## config.mk

```make
export PLATFORM = ihp-sg13g2
export DESIGN_NAME = tv80_bus_seq
export DESIGN_NICKNAME = d
export VERILOG_FILES = /design/src/rtl/tv80_bus_pkg.sv /design/src/rtl/tv80_bus_wait.sv /design/src/rtl/tv80_bus_seq.sv
export SDC_FILE = /design/constraint.sdc
export NUM_CORES = 1
export LEC_CHECK = 0
export ABC_AREA = 1
export BUFFER_PORTS_ARGS = -buffer_cell sg13g2_buf_2
export CORE_ASPECT_RATIO = 0.8
export CORE_MARGIN = 20
export CORE_UTILIZATION = 35
export DETAILED_ROUTE_END_ITERATION = 8
export SYNTH_ARGS = -nofsm -noshare
export SYNTH_HDL_FRONTEND = slang
export SYNTH_SLANG_ARGS = --single-unit
```

## constraint.sdc

```tcl
create_clock -name clk -period 2.9 [get_ports clk]
set_clock_uncertainty 0.15 [all_clocks]
set_input_delay 0 -clock clk [delete_from_list [all_inputs] [get_ports clk]]
set_output_delay 0 -clock clk [all_outputs]
set_load 0.1 [all_outputs]
```

## src/rtl/tv80_bus_pkg.sv

```systemverilog
// Shared types for the TV80 bus cycle sequencer:
// bus states, cycle kinds and the strobe decode.
package tv80_bus_pkg;

  typedef enum logic [2:0] {
    IDLE, T1, T2, TW, T3, RF
  } bus_state_t;

  typedef enum logic [2:0] {
    MEMRD, MEMWR, IORD, IOWR, INTA, FETCH
  } cyc_t;

  typedef struct packed {
    logic m1_n;
    logic mreq_n;
    logic iorq_n;
    logic rd_n;
    logic wr_n;
    logic rfsh_n;
  } strb_t;

  localparam int WCW = 3;
  localparam strb_t STRB_OFF = '1;

  function automatic cyc_t cyc_decode(
    input logic m1,
    input logic io,
    input logic we
  );
    cyc_t c;
    if (m1)
      c = io ? INTA : FETCH;
    else if (io)
      c = we ? IOWR : IORD;
    else
      c = we ? MEMWR : MEMRD;
    return c;
  endfunction

  function automatic logic cyc_is_wr(input cyc_t c);
    return (c == MEMWR) || (c == IOWR);
  endfunction

  function automatic logic cyc_is_io(input cyc_t c);
    return (c == IORD) || (c == IOWR);
  endfunction

  function automatic strb_t strb_decode(
    input bus_state_t s,
    input cyc_t       c,
    input logic       t2w
  );
    strb_t r;
    logic  act;
    r   = STRB_OFF;
    act = (s == T2) || (s == TW) || (s == T3);
    if (s == RF) begin
      r.mreq_n = 1'b0;
      r.rfsh_n = 1'b0;
    end else if (s != IDLE) begin
      if (c == FETCH || c == INTA)
        r.m1_n = 1'b0;
      // INTA keeps iorq off during T2 so the vector is fetched late
      if (c == INTA) begin
        r.iorq_n = !((s == TW) || (s == T3));
      end else if (act) begin
        if (cyc_is_io(c))
          r.iorq_n = 1'b0;
        else
          r.mreq_n = 1'b0;
        if (cyc_is_wr(c))
          r.wr_n = !(t2w || (s == T3));
        else
          r.rd_n = 1'b0;
      end
    end
    return r;
  endfunction

endpackage

```

## src/rtl/tv80_bus_wait.sv

```systemverilog
// Wait-state counter: loads on T2 entry,
// decrements per TW cycle, saturates at zero.
module tv80_bus_wait
  import tv80_bus_pkg::*;
(
  input  logic           clk,
  input  logic           reset_n,
  input  logic           cen,
  input  logic           load,
  input  logic           dec,
  input  logic [WCW-1:0] load_val,
  output logic           zero
);

  logic [WCW-1:0] cnt;

  always_ff @(posedge clk or negedge reset_n) begin
    if (!reset_n) begin
      cnt <= '0;
    end else if (cen) begin
      if (load)
        cnt <= load_val;
      else if (dec && cnt != '0)
        cnt <= cnt - 1'b1;
    end
  end

  assign zero = (cnt == '0);

endmodule

```

## src/rtl/tv80_bus_seq.sv

```systemverilog
// TV80 bus cycle sequencer: T-state machine with
// registered strobes, wait states and DRAM refresh.
module tv80_bus_seq
  import tv80_bus_pkg::*;
#(
  parameter int AW         = 16,
  parameter int DW         = 8,
  parameter int MEM_WAIT   = 0,
  parameter int IO_WAIT    = 1,
  parameter int T2WRITE    = 1,
  parameter int REFRESH_EN = 1,
  parameter int RFSH_BITS  = 7
) (
  input  logic          clk,
  input  logic          reset_n,
  input  logic          cen,
  input  logic          req,
  input  logic          m1,
  input  logic          io,
  input  logic          we,
  input  logic [AW-1:0] addr,
  input  logic [DW-1:0] wdata,
  output logic          ack,
  output logic          busy,
  output logic [DW-1:0] rdata,
  output logic [AW-1:0] A,
  output logic [DW-1:0] dout,
  input  logic [DW-1:0] di,
  input  logic          wait_n,
  output logic          m1_n,
  output logic          mreq_n,
  output logic          iorq_n,
  output logic          rd_n,
  output logic          wr_n,
  output logic          rfsh_n
);

  localparam logic [WCW-1:0] MEM_WV  = WCW'(MEM_WAIT);
  localparam logic [WCW-1:0] IO_WV   = WCW'(IO_WAIT);
  localparam logic [WCW-1:0] INTA_WV =
    (IO_WAIT > 2) ? WCW'(IO_WAIT) : WCW'(2);

  bus_state_t           state, nstate;
  cyc_t                 cyc_q, ncyc;
  strb_t                strb_q;
  logic                 relatch;
  logic [RFSH_BITS-1:0] rfsh_cnt;
  logic [WCW-1:0]       wload_val;
  logic                 wzero;
  logic                 wload;
  logic                 wdec;

  always_comb begin
    nstate  = state;
    relatch = 1'b0;
    unique case (state)
      IDLE: begin
        if (req) begin
          nstate  = T1;
          relatch = 1'b1;
        end
      end
      T1: nstate = T2;
      T2, TW: nstate = (!wzero || !wait_n) ? TW : T3;
      T3: begin
        if (REFRESH_EN != 0 && cyc_q == FETCH) begin
          nstate = RF;
        end else if (req) begin
          nstate  = T1;
          relatch = 1'b1;
        end else begin
          nstate = IDLE;
        end
      end
      RF: begin
        if (req) begin
          nstate  = T1;
          relatch = 1'b1;
        end else begin
          nstate = IDLE;
        end
      end
      default: nstate = IDLE;
    endcase
    ncyc = relatch ? cyc_decode(m1, io, we) : cyc_q;
  end

  always_comb begin
    wload_val = MEM_WV;
    if (cyc_q == INTA)
      wload_val = INTA_WV;
    else if (cyc_is_io(cyc_q))
      wload_val = IO_WV;
  end

  assign wload = (state == T1);
  assign wdec  = (nstate == TW);

  tv80_bus_wait u_wait (
    .clk      (clk),
    .reset_n  (reset_n),
    .cen      (cen),
    .load     (wload),
    .dec      (wdec),
    .load_val (wload_val),
    .zero     (wzero)
  );

  always_ff @(posedge clk or negedge reset_n) begin
    if (!reset_n) begin
      state    <= IDLE;
      cyc_q    <= MEMRD;
      strb_q   <= STRB_OFF;
      ack      <= 1'b0;
      busy     <= 1'b0;
      A        <= '0;
      dout     <= '0;
      rdata    <= '0;
      rfsh_cnt <= '0;
    end else if (cen) begin
      state  <= nstate;
      cyc_q  <= ncyc;
      strb_q <= strb_decode(nstate, ncyc, T2WRITE != 0);
      busy   <= (nstate != IDLE);
      ack    <= (state == T3);
      if (relatch) begin
        A    <= addr;
        dout <= wdata;
      end else if (nstate == RF) begin
        A <= AW'(rfsh_cnt);
      end
      if (state == T3 && !cyc_is_wr(cyc_q))
        rdata <= di;
      if (state == RF)
        rfsh_cnt <= rfsh_cnt + 1'b1;
    end
  end

  assign m1_n   = strb_q.m1_n;
  assign mreq_n = strb_q.mreq_n;
  assign iorq_n = strb_q.iorq_n;
  assign rd_n   = strb_q.rd_n;
  assign wr_n   = strb_q.wr_n;
  assign rfsh_n = strb_q.rfsh_n;

endmodule

```

==> results of run 1 <==
## cells in the final DEF (no fill, tap or decap), drive strengths merged, types with 5 or more instances in the layout
| master | count |
|---|---|
| dfrbpq | 56 |
| dlygate4sd3 | 42 |
| inv | 37 |
| buf | 105 |
| mux2 | 16 |
| xnor2 | 5 |
| nor2b | 5 |
| a21oi | 14 |
| o21ai | 29 |
| nand2b | 7 |
| nand2 | 38 |
| nand3 | 9 |
| nor2 | 24 |
## layout make-up
type	count	area (um^2)	share of cell area, %
flip-flops and latches	56	2743	44.64
multi-input cells	157	1539	25.04
repair buffers	138	1528	24.86
inverters	37	205.0	3.336
clock buffers	9	130.6	2.126
## synthesized netlist by cell type
master     n  area (um^2)
xnor2_1    5        72.58
a22oi_1    2        21.70
buf_2      1        9.072
buf_8      1        23.59
inv_1     35        190.5
o21ai_1   29        263.1
nor2b_1    4        36.29
nor2_2     4        43.55
nor3_1     2        18.14
xor2_1     2        29.03
nand3_1    9        81.65
nand4_1    2        21.77
a21o_1     2        25.40
buf_1      5        36.29
inv_2      2        14.52
nand2_2    3        32.66
a21oi_1   14        127.0
nand2_1   35        254.0
nor2b_2    1        12.70
nor2_1    20        145.2
mux2_1    16        290.3
dfrbpq_1  56         2743
buf_4      1        14.52
nand2b_1   7        63.50
## repair_timing
item	4_1_cts	5_1_grt
hold buffers	42	0
hold endpoints to repair	49	0
resized for setup	0	0
## worst max-delay path: stages, from the launching register on
cell	delay, ns
dfrbpq_1	0.25
nand3_1	0.17
nand2_2	0.09
nand4_1	0.14
dlygate4sd3_1	0.43
o21ai_1	0.08
dlygate4sd3_1	0.38
## worst max-delay path by stage
| stage | start | end | slack [ns] | depth (start not counted) |
|---|---|---|---|---|
| 3_5_place_dp | state[2]$_DFFE_PN0P_ | m1_n$_DFFE_PN1P_ | 1.21 | 10 |
| 2_1_floorplan | state[2]$_DFFE_PN0P_ | rfsh_cnt[6]$_DFFE_PN0P_ | 1.65 | 8 |
| 4_1_cts | state[2]$_DFFE_PN0P_ | cyc_q[1]$_DFFE_PN0P_ | 1.12 | 6 |
| 6_report | state[2]$_DFFE_PN0P_ | cyc_q[1]$_DFFE_PN0P_ | 1.10 | 6 |
| 3_3_place_gp | state[2]$_DFFE_PN0P_ | m1_n$_DFFE_PN1P_ | 1.32 | 10 |
| 5_1_grt | state[2]$_DFFE_PN0P_ | cyc_q[1]$_DFFE_PN0P_ | 0.98 | 6 |
## metal layers
layer / global-route usage, % / up-vias
Metal1: - / 1155
Metal2: 14.12 / 971
Metal3: 9.303 / 6
Metal4: 0 / 0
Metal5: 0 / -
## state kept, by name, indices dropped and copies added, names as in the netlist
signal	cells
A	16
dout	8
rdata	8
rfsh_cnt	7
cyc_q	3
state	3
u_wait.cnt	3
ack	1
busy	1
iorq_n	1
m1_n	1
mreq_n	1
rd_n	1
rfsh_n	1
wr_n	1
## power groups by stage
stage	Sequential [mW]	Combinational, mW	Clock (mW)
final	1.57	1.53	0.268
after CTS	1.57	1.53	0.281
after global routing	1.60	1.61	0.303
after floorplan	2.28	0.469	0
after detailed placement	1.59	1.49	0
after global placement	1.58	1.48	0
## metrics by stage
step	instance area, um^2	util [%]	std cells	worst slack (ns)
after global placement	5329	42.63	346	1.317
after detailed placement	5329	42.63	346	1.208
after CTS	6145	49.16	397	1.115
after floorplan	4570	-	258	1.652
after global routing	6145	49.16	397	0.9764
final	6145	49.16	397	1.103
## cells by family (layout without fill, tap and decap cells)
kind of cell              after synthesis  after routing  synth area share, %
and+or+nand+nor                        87             87                15.52
muxes                                  16             16                6.352
AOI/OAI and AO/OA                      47             47                9.566
xor gates and xnor gates                7              7                2.223
DFF                                    56             56                60.02
buffers and inverters                  45            184                6.312
==> results.json, run 1 <==
{
  "max_cap_violations": 0,
  "clock_latency_ns": 0.24,
  "p_int_mw": 1.947,
  "avgRoutedWirePerCell_um": 24.45,
  "route.detailed.drc": 0,
  "ys_seq_area_share_pct": 60.02,
  "via_per_inst": 5.370,
  "hp-start": "u_wait.cnt[2]$_DFFE_PN0P_",
  "pwr_density_cell_mw_per_mm2": 547.8,
  "min_path_cells": 1,
  "p_sw_mw": 1.419,
  "gr-usage-all-layers_pct": 5.697,
  "p_comb_share_pct": 45.4,
  "r2r_cells": 6,
  "reg2reg_from": "state[2]$_DFFE_PN0P_",
  "drv_fanout": 0,
  "min_to": "u_wait.cnt[2]$_DFFE_PN0P_",
  "cts_tree": "built",
  "wl_metal3_um": 4586,
  "synth.avg_cell_area_um2": 17.72,
  "wl_metal4_um": 39,
  "clkSinkCount": 56,
  "dp_hpwl_um": 7447,
  "grt_max_degree": 9,
  "drtIter0Drc": 115,
  "synth_cell_types": 24,
  "rows": 26,
  "clockRootBuffer": "buf_4",
  "vdd_drop_max_uv": 5651,
  "r2r-end": "cyc_q[1]$_DFFE_PN0P_",
  "area_delta_synth_final_pct": 34.46,
  "cts_inserted_buffers": 9,
  "nets": 439,
  "syn_area_mm2": 0.004570,
  "die_w_um": 167.8,
  "vias": 2132,
  "grt_pass1_vias": 2363,
  "reg2reg_slack_ns": 1.10,
  "ys_seq_elements": 56,
  "postCtsSetupRepairBufs": 0,
  "setup_viol_count_final": 0,
  "htree_levels": 3,
  "switching_share_pct": 42.15,
  "rsz0062_at_grt": "false",
  "seq_power_share_pct": 46.7,
  "pin_count": 80,
  "routabilityCongestion": 0.5332,
  "timing.final.crit_share_pct": 61.95,
  "nFillCells": 734,
  "setup-tns-final_ns": 0,
  "port_buffers": 79,
  "initial_core_util_pct": 36.56,
  "p_leak_nw": 434.6,
  "p_total_mw": 3.367,
  "wl_metal2_um": 5080,
  "slew_headroom_pct": 89.88,
  "synth_warnings": 1,
  "slew_viol_final": 0,
  "dieArea_mm2": 0.02386,
  "p_clk_share_pct": 7.9,
  "criticalPathCategory": "reg -> reg",
  "min_path_type": "reg -> reg",
  "cts.path.max_buffers": 2,
  "synth_nets": 298,
  "n_antenna_cell": 0,
  "dieHeight_um": 142.2,
  "status": "completed",
  "n_tap_cell": 0,
  "overflow": 0,
  "timing.fmax_mhz": 556.6,
  "crit_required_ns": 2.88,
  "grt_pass1_wl_um": 15030,
  "critPathArrivalTime_ns": 1.78,
  "worst-slew-pin-transition_ns": 0.2538,
  "finalHoldViolCount": 0,
  "drtPass1Iterations": 4,
  "synth_cells": 258,
  "holdWs_ns": 0.1294,
  "layout-drive-gt1-share_pct": 24.94,
  "crit_fanout": 7,
  "fin_crit_ns": 1.797,
  "coreArea_mm2": 0.01250,
  "wl_um": 9706,
  "worstSetupEndpointType": "flop",
  "antenna_found_initial": 0,
  "clk_pin_slew_ns": 0.05,
  "antenna_left": 0,
  "dr.max_layer_used": "Metal4",
  "cp-start-kind": "flop"
}
Note: power is estimated with default switching activity, not from simulation.
==> run 2: changes to the inputs <==
==> constraint.sdc (replaced) <==
create_clock -name clk -period 1.7 [get_ports clk]
set_clock_uncertainty 0.15 [all_clocks]
set_input_delay 0 -clock clk [delete_from_list [all_inputs] [get_ports clk]]
set_output_delay 0 -clock clk [all_outputs]
set_load 0.1 [all_outputs]
==> results.json, run 2 (synthesized netlist as in run 1, its figures left out) <==
{
  "cts_inserted_buffers": 9,
  "area_delta_synth_final_pct": 34.89,
  "dieHeight_um": 142.2,
  "final_area_mm2": 0.006165,
  "grt_max_degree": 9,
  "cp-start-kind": "flop",
  "port_buffers": 79,
  "top_register": "A",
  "reg2reg_from": "state[2]$_DFFE_PN0P_",
  "die_w_um": 167.8,
  "placed_cell_area_mm2": 0.005342,
  "clockRootBuffer": "buf_4",
  "rows": 26,
  "n_tap_cell": 0,
  "holdWs_ns": 0.08097,
  "largestRegisters": "A x16, dout x8, rdata x8",
  "clkSinkCount": 56,
  "avgRoutedWirePerCell_um": 24.31,
  "placedCellCount": 348,
  "wl_um": 9724,
  "min_to": "wr_n$_DFFE_PN1P_",
  "rsz0062_at_grt": "false",
  "clock_latency_ns": 0.24,
  "use_metal2_pct": 14.10,
  "setup-tns-final_ns": 0,
  "p_leak_nw": 442.3,
  "status": "completed",
  "drv_fanout": 0,
  "grt_pass1_vias": 2349,
  "crit_fanout": 7,
  "overflow": 0,
  "vdd_drop_max_uv": 7289,
  "hp-start": "we",
  "crit_required_ns": 1.66,
  "via_per_inst": 5.508,
  "dp_hpwl_um": 7396,
  "p_total_mw": 5.735,
  "worstSetupEndpointType": "flop",
  "drtIter0Drc": 117,
  "timing.fmax_mhz": 644.6,
  "r2r_cells": 7,
  "n_antenna_cell": 0,
  "cts_tree": "built",
  "coreArea_mm2": 0.01250,
  "largest_reg_flops": 16,
  "criticalPathCategory": "reg -> reg",
  "gr-usage-all-layers_pct": 5.680,
  "clk_pin_slew_ns": 0.06,
  "setup_viol_count_final": 0,
  "r2r-end": "A[7]$_DFFE_PN0P_",
  "busiest_layer": "Metal2",
  "vias": 2203,
  "pwr_density_cell_mw_per_mm2": 930.2,
  "place_ws_ns": 0.2039,
  "stdcell_count": 400,
  "slew_viol_final": 0,
  "grt_pass1_wl_um": 15000,
  "layout-drive-gt1-share_pct": 24.50,
  "max_cap_violations": 0,
  "critPathLaunch": "state[2]$_DFFE_PN0P_",
  "utilization_pct": 49.32,
  "timing.final.crit_share_pct": 91.26,
  "dieArea_mm2": 0.02386,
  "initial_core_util_pct": 36.56,
  "drtPass1Iterations": 4,
  "critPathArrivalTime_ns": 1.51,
  "worst-slew-pin-transition_ns": 0.2806,
  "route.detailed.drc": 0,
  "slew_headroom_pct": 88.81,
  "fin_crit_ns": 1.551,
  "grtUsagemetal4_pct": 0,
  "antenna_left": 0,
  "use_metal3_pct": 9.260,
  "min_path_type": "in -> reg",
  "finalHoldViolCount": 0,
  "fin_ws_ns": 0.1486,
  "layout_common_cells": "79 x buf_2, 56 x dfrbpq_1, 42 x dlygate4sd3_1",
  "reg2reg_slack_ns": 0.15,
  "min_path_cells": 6,
  "antenna_found_initial": 0,
  "pin_count": 80,
  "htree_levels": 3,
  "nets": 442,
  "cts.path.max_buffers": 2,
  "layout_commonest_cell": "buf_2",
  "routabilityCongestion": 0.5341
}
-- run 2: layer usage --
| metal | share of wire (%) | routed length, um |
|---|---|---|
| Metal5 | 0.16 | 16 |
| Metal3 | 47 | 4527 |
| Metal2 | 52 | 5085 |
| Metal4 | 0.98 | 95 |
-- run 2: worst max-delay path by stage --
stage	end	slack, ns	cells past startpoint
after floorplan	rfsh_cnt[6]$_DFFE_PN0P_	0.45	8
after global placement	dout[7]$_DFFE_PN0P_	0.27	6
after detailed placement	dout[6]$_DFFE_PN0P_	0.20	6
after CTS	A[9]$_DFFE_PN0P_	0.14	7
after global routing	A[7]$_DFFE_PN0P_	0.04	7
final	A[7]$_DFFE_PN0P_	0.15	7
-- run 2: where the power goes --
| part | total [mW] | switching (mW) | internal, mW |
|---|---|---|---|
| logic | 2.59 | 1.96 | 0.626 |
| registers | 2.68 | 0.184 | 2.49 |
| clock network | 0.472 | 0.276 | 0.196 |
-- run 2: timing repair --
item | 4_1_cts | 5_1_grt
endpoints found under the setup margin | 0 | 1
gates resized for setup | 0 | 0
setup buffers | 0 | 1
hold endpoints to repair | 47 | 0
hold buffers | 42 | 0
-- run 2: final cells by class --
| type | count | area, um^2 |
|---|---|---|
| timing repair buffer | 141 | 1548 |
| fill | 699 | 6336 |
| inverter | 37 | 205.0 |
| sequential | 56 | 2743 |
| multi-input combinational | 157 | 1539 |
| clock buffer | 9 | 130.6 |
-- run 2: worst max-delay path: stages (launching register included) --
cell	delay, ns
dfrbpq_1	0.26
nand3_1	0.16
nand2_2	0.08
nand2_2	0.09
nor2_2	0.15
nand2_1	0.08
dlygate4sd3_1	0.40
o21ai_1	0.04
==> run 3: changes to the inputs <==
--- a/config.mk
+++ b/config.mk
@@ -11,6 +11,8 @@
 export CORE_MARGIN = 20
 export CORE_UTILIZATION = 35
 export DETAILED_ROUTE_END_ITERATION = 8
+export PLACE_DENSITY = 0.57
 export SYNTH_ARGS = -nofsm -noshare
 export SYNTH_HDL_FRONTEND = slang
+export SYNTH_HIERARCHICAL = 1
 export SYNTH_SLANG_ARGS = --single-unit
==> results.json, run 3 <==
{
  "endpoint": "dout[1]$_DFFE_PN0P_",
  "pin_count": 80,
  "finalHoldViolCount": 0,
  "critPathTopFamily": "simple AND/OR/NAND/NOR gates",
  "crit_required_ns": 1.67,
  "crit_buf_inv": 1,
  "status": "completed",
  "post-synth-top-count-cell": "nand2_1",
  "synth_top_flop_cell": "dfrbpq_1",
  "min_path_type": "reg -> reg",
  "clockRootBuffer": "buf_4",
  "critPathLaunch": "state[2]$_DFFE_PN0P_",
  "critPathArrivalTime_ns": 1.52,
  "clock_latency_ns": 0.24,
  "timing.final.crit_share_pct": 91.18,
  "largestRegisters": "A x16, dout x8, rdata x8",
  "slew_headroom_pct": 86.65,
  "grt_pass1_wl_um": 15230,
  "dieHeight_um": 144.4,
  "setup-tns-final_ns": 0,
  "htree_levels": 3,
  "die_w_um": 170.5,
  "synth.avg_cell_area_um2": 17.28,
  "synth_top_cell_area_share_pct": 57.53,
  "synth_cell_types": 27,
  "slew_viol_final": 0,
  "criticalPathCategory": "reg -> reg",
  "layout-drive-gt1-share_pct": 25.06,
  "synth_area_leaders": "dfrbpq_1 58%, nand2_1 8.8%, mux2_1 6.5%",
  "ys_seq_elements": 56,
  "coreArea_mm2": 0.01278,
  "dp_hpwl_um": 7685,
  "top_register": "A",
  "synth_warnings": 4,
  "overflow": 0,
  "p_total_mw": 5.747,
  "r2r-end": "dout[1]$_DFFE_PN0P_",
  "ys_seq_area_share_pct": 57.53,
  "worst-slew-pin-transition_ns": 0.3348,
  "layout_common_cells": "80 x buf_2, 58 x nand2_1, 56 x dfrbpq_1",
  "cts_inserted_buffers": 9,
  "synth_cells": 276,
  "gr-usage-all-layers_pct": 5.515,
  "max_stage_delay_ns": 0.38,
  "p_leak_nw": 441.5,
  "initial_core_util_pct": 37.30,
  "cp_cell_sequence": "nand3_1, nand2_2, nand2_2, nor2_2, mux2_1, dlygate4sd3_1",
  "critPathMostFrequentCell": "nand2_2",
  "r2r_cells": 6,
  "cts_tree": "built",
  "area_delta_synth_final_pct": 33.60,
  "synth_top_cells_by_count": "58 x nand2_1, 56 x dfrbpq_1, 35 x inv_1",
  "synth_nets": 316,
  "place_ws_ns": 0.2744,
  "rows": 26,
  "postCtsSetupRepairBufs": 0,
  "path_depth": 6,
  "drv_fanout": 0,
  "vdd_drop_max_uv": 7953,
  "antenna_found_initial": 0,
  "nFillCells": 746,
  "clkSinkCount": 56,
  "grt_max_degree": 9,
  "clk_pin_slew_ns": 0.05,
  "crit_fanout": 6,
  "fin_ws_ns": 0.1499,
  "drtPass1Iterations": 4,
  "worstSetupEndpointType": "flop",
  "port_buffers": 79,
  "dieArea_mm2": 0.02462,
  "syn_area_mm2": 0.004768,
  "cts.path.max_buffers": 2,
  "largest_reg_flops": 16,
  "fin_crit_ns": 1.550,
  "wl_um": 9999,
  "via_per_inst": 5.180,
  "multi_input_area_mm2": 0.001689,
  "antenna_left": 0,
  "regArea_mm2": 0.002743,
  "route.detailed.drc": 0,
  "avgRoutedWirePerCell_um": 23.64,
  "critPathSlowestCell": "dlygate4sd3_1",
  "grt_pass1_vias": 2369,
  "routabilityCongestion": 0.5050,
  "yosysTopAreaCell": "dfrbpq_1",
  "n_antenna_cell": 0,
  "timing.fmax_mhz": 645.1,
  "reg2reg_slack_ns": 0.15,
  "vias": 2191,
  "nets": 465,
  "setup_viol_count_final": 0,
  "rsz0062_at_grt": "false",
  "pwr_density_cell_mw_per_mm2": 902.1,
  "cp-start-kind": "flop",
  "drtIter0Drc": 99,
  "holdWs_ns": 0.1380,
  "post_cts_resized": 0,
  "layout_commonest_cell": "buf_2",
  "n_tap_cell": 0,
  "reg2reg_from": "state[2]$_DFFE_PN0P_",
  "max_cap_violations": 0
}
## run 3: cell types whose count changed after synthesis, sizes merged, moves of 3 or more
cell   before  now
a21oi      14    8
o21ai      29   32
nand2      38   65
nor2       24   19
## run 3: timing repair
item	in CTS	in global routing
hold endpoints to repair	49	0
endpoints found under the setup margin	0	0
hold buffers	43	0
## run 3: worst min path at each step
stage	slack [ns]	from	end	depth (start not counted)
after floorplan	-0.05	reset_n	A[0]$_DFFE_PN0P_	0
after global placement	0.03	addr[14]	A[14]$_DFFE_PN0P_	3
after detailed placement	0.03	addr[15]	A[15]$_DFFE_PN0P_	3
after CTS	0.14	rfsh_cnt[6]$_DFFE_PN0P_	rfsh_cnt[6]$_DFFE_PN0P_	1
after global routing	0.14	addr[9]	A[9]$_DFFE_PN0P_	4
final	0.14	rfsh_cnt[6]$_DFFE_PN0P_	rfsh_cnt[6]$_DFFE_PN0P_	1
## run 3: logic make-up after synthesis
family / synth area share [%]
AO/OA/AOI/OAI: 8.257
XOR/XNOR: 2.435
buffers and inverters: 6.887
flip-flops: 57.53
multiplexers: 6.469
other: 0.1522
AND/OR/NAND/NOR: 18.26
## run 3: layout make-up
cell class,count,area share [%]
multi-input combinational,174,26.52
inverter,38,3.332
clock buffer,9,2.051
timing repair buffer,145,24.92
tie,1,0.1139
sequential,56,43.06
## run 3: metal layers
metal	share of wire (%)	routed length, um	track usage (%)
Metal3	50	5028	10.14
Metal4	0.63	63	0
Metal2	49	4908	12.06
Metal5	0	0	0
## run 3: power by group
part	switching (mW)	total, mW	internal [mW]
sequential	0.195	2.69	2.49
combinational	1.92	2.60	0.677
clock	0.269	0.465	0.195
total	2.38	5.75	3.36
## run 3: through the flow
stage / instance area (um^2) / util [%] / instances
2_1_floorplan: 4768 / - / 276
3_3_place_gp: 5538 / 43.32 / 371
3_5_place_dp: 5538 / 43.32 / 371
4_1_cts: 6370 / 49.83 / 423
5_1_grt: 6370 / 49.83 / 423
6_report: 6370 / 49.83 / 423
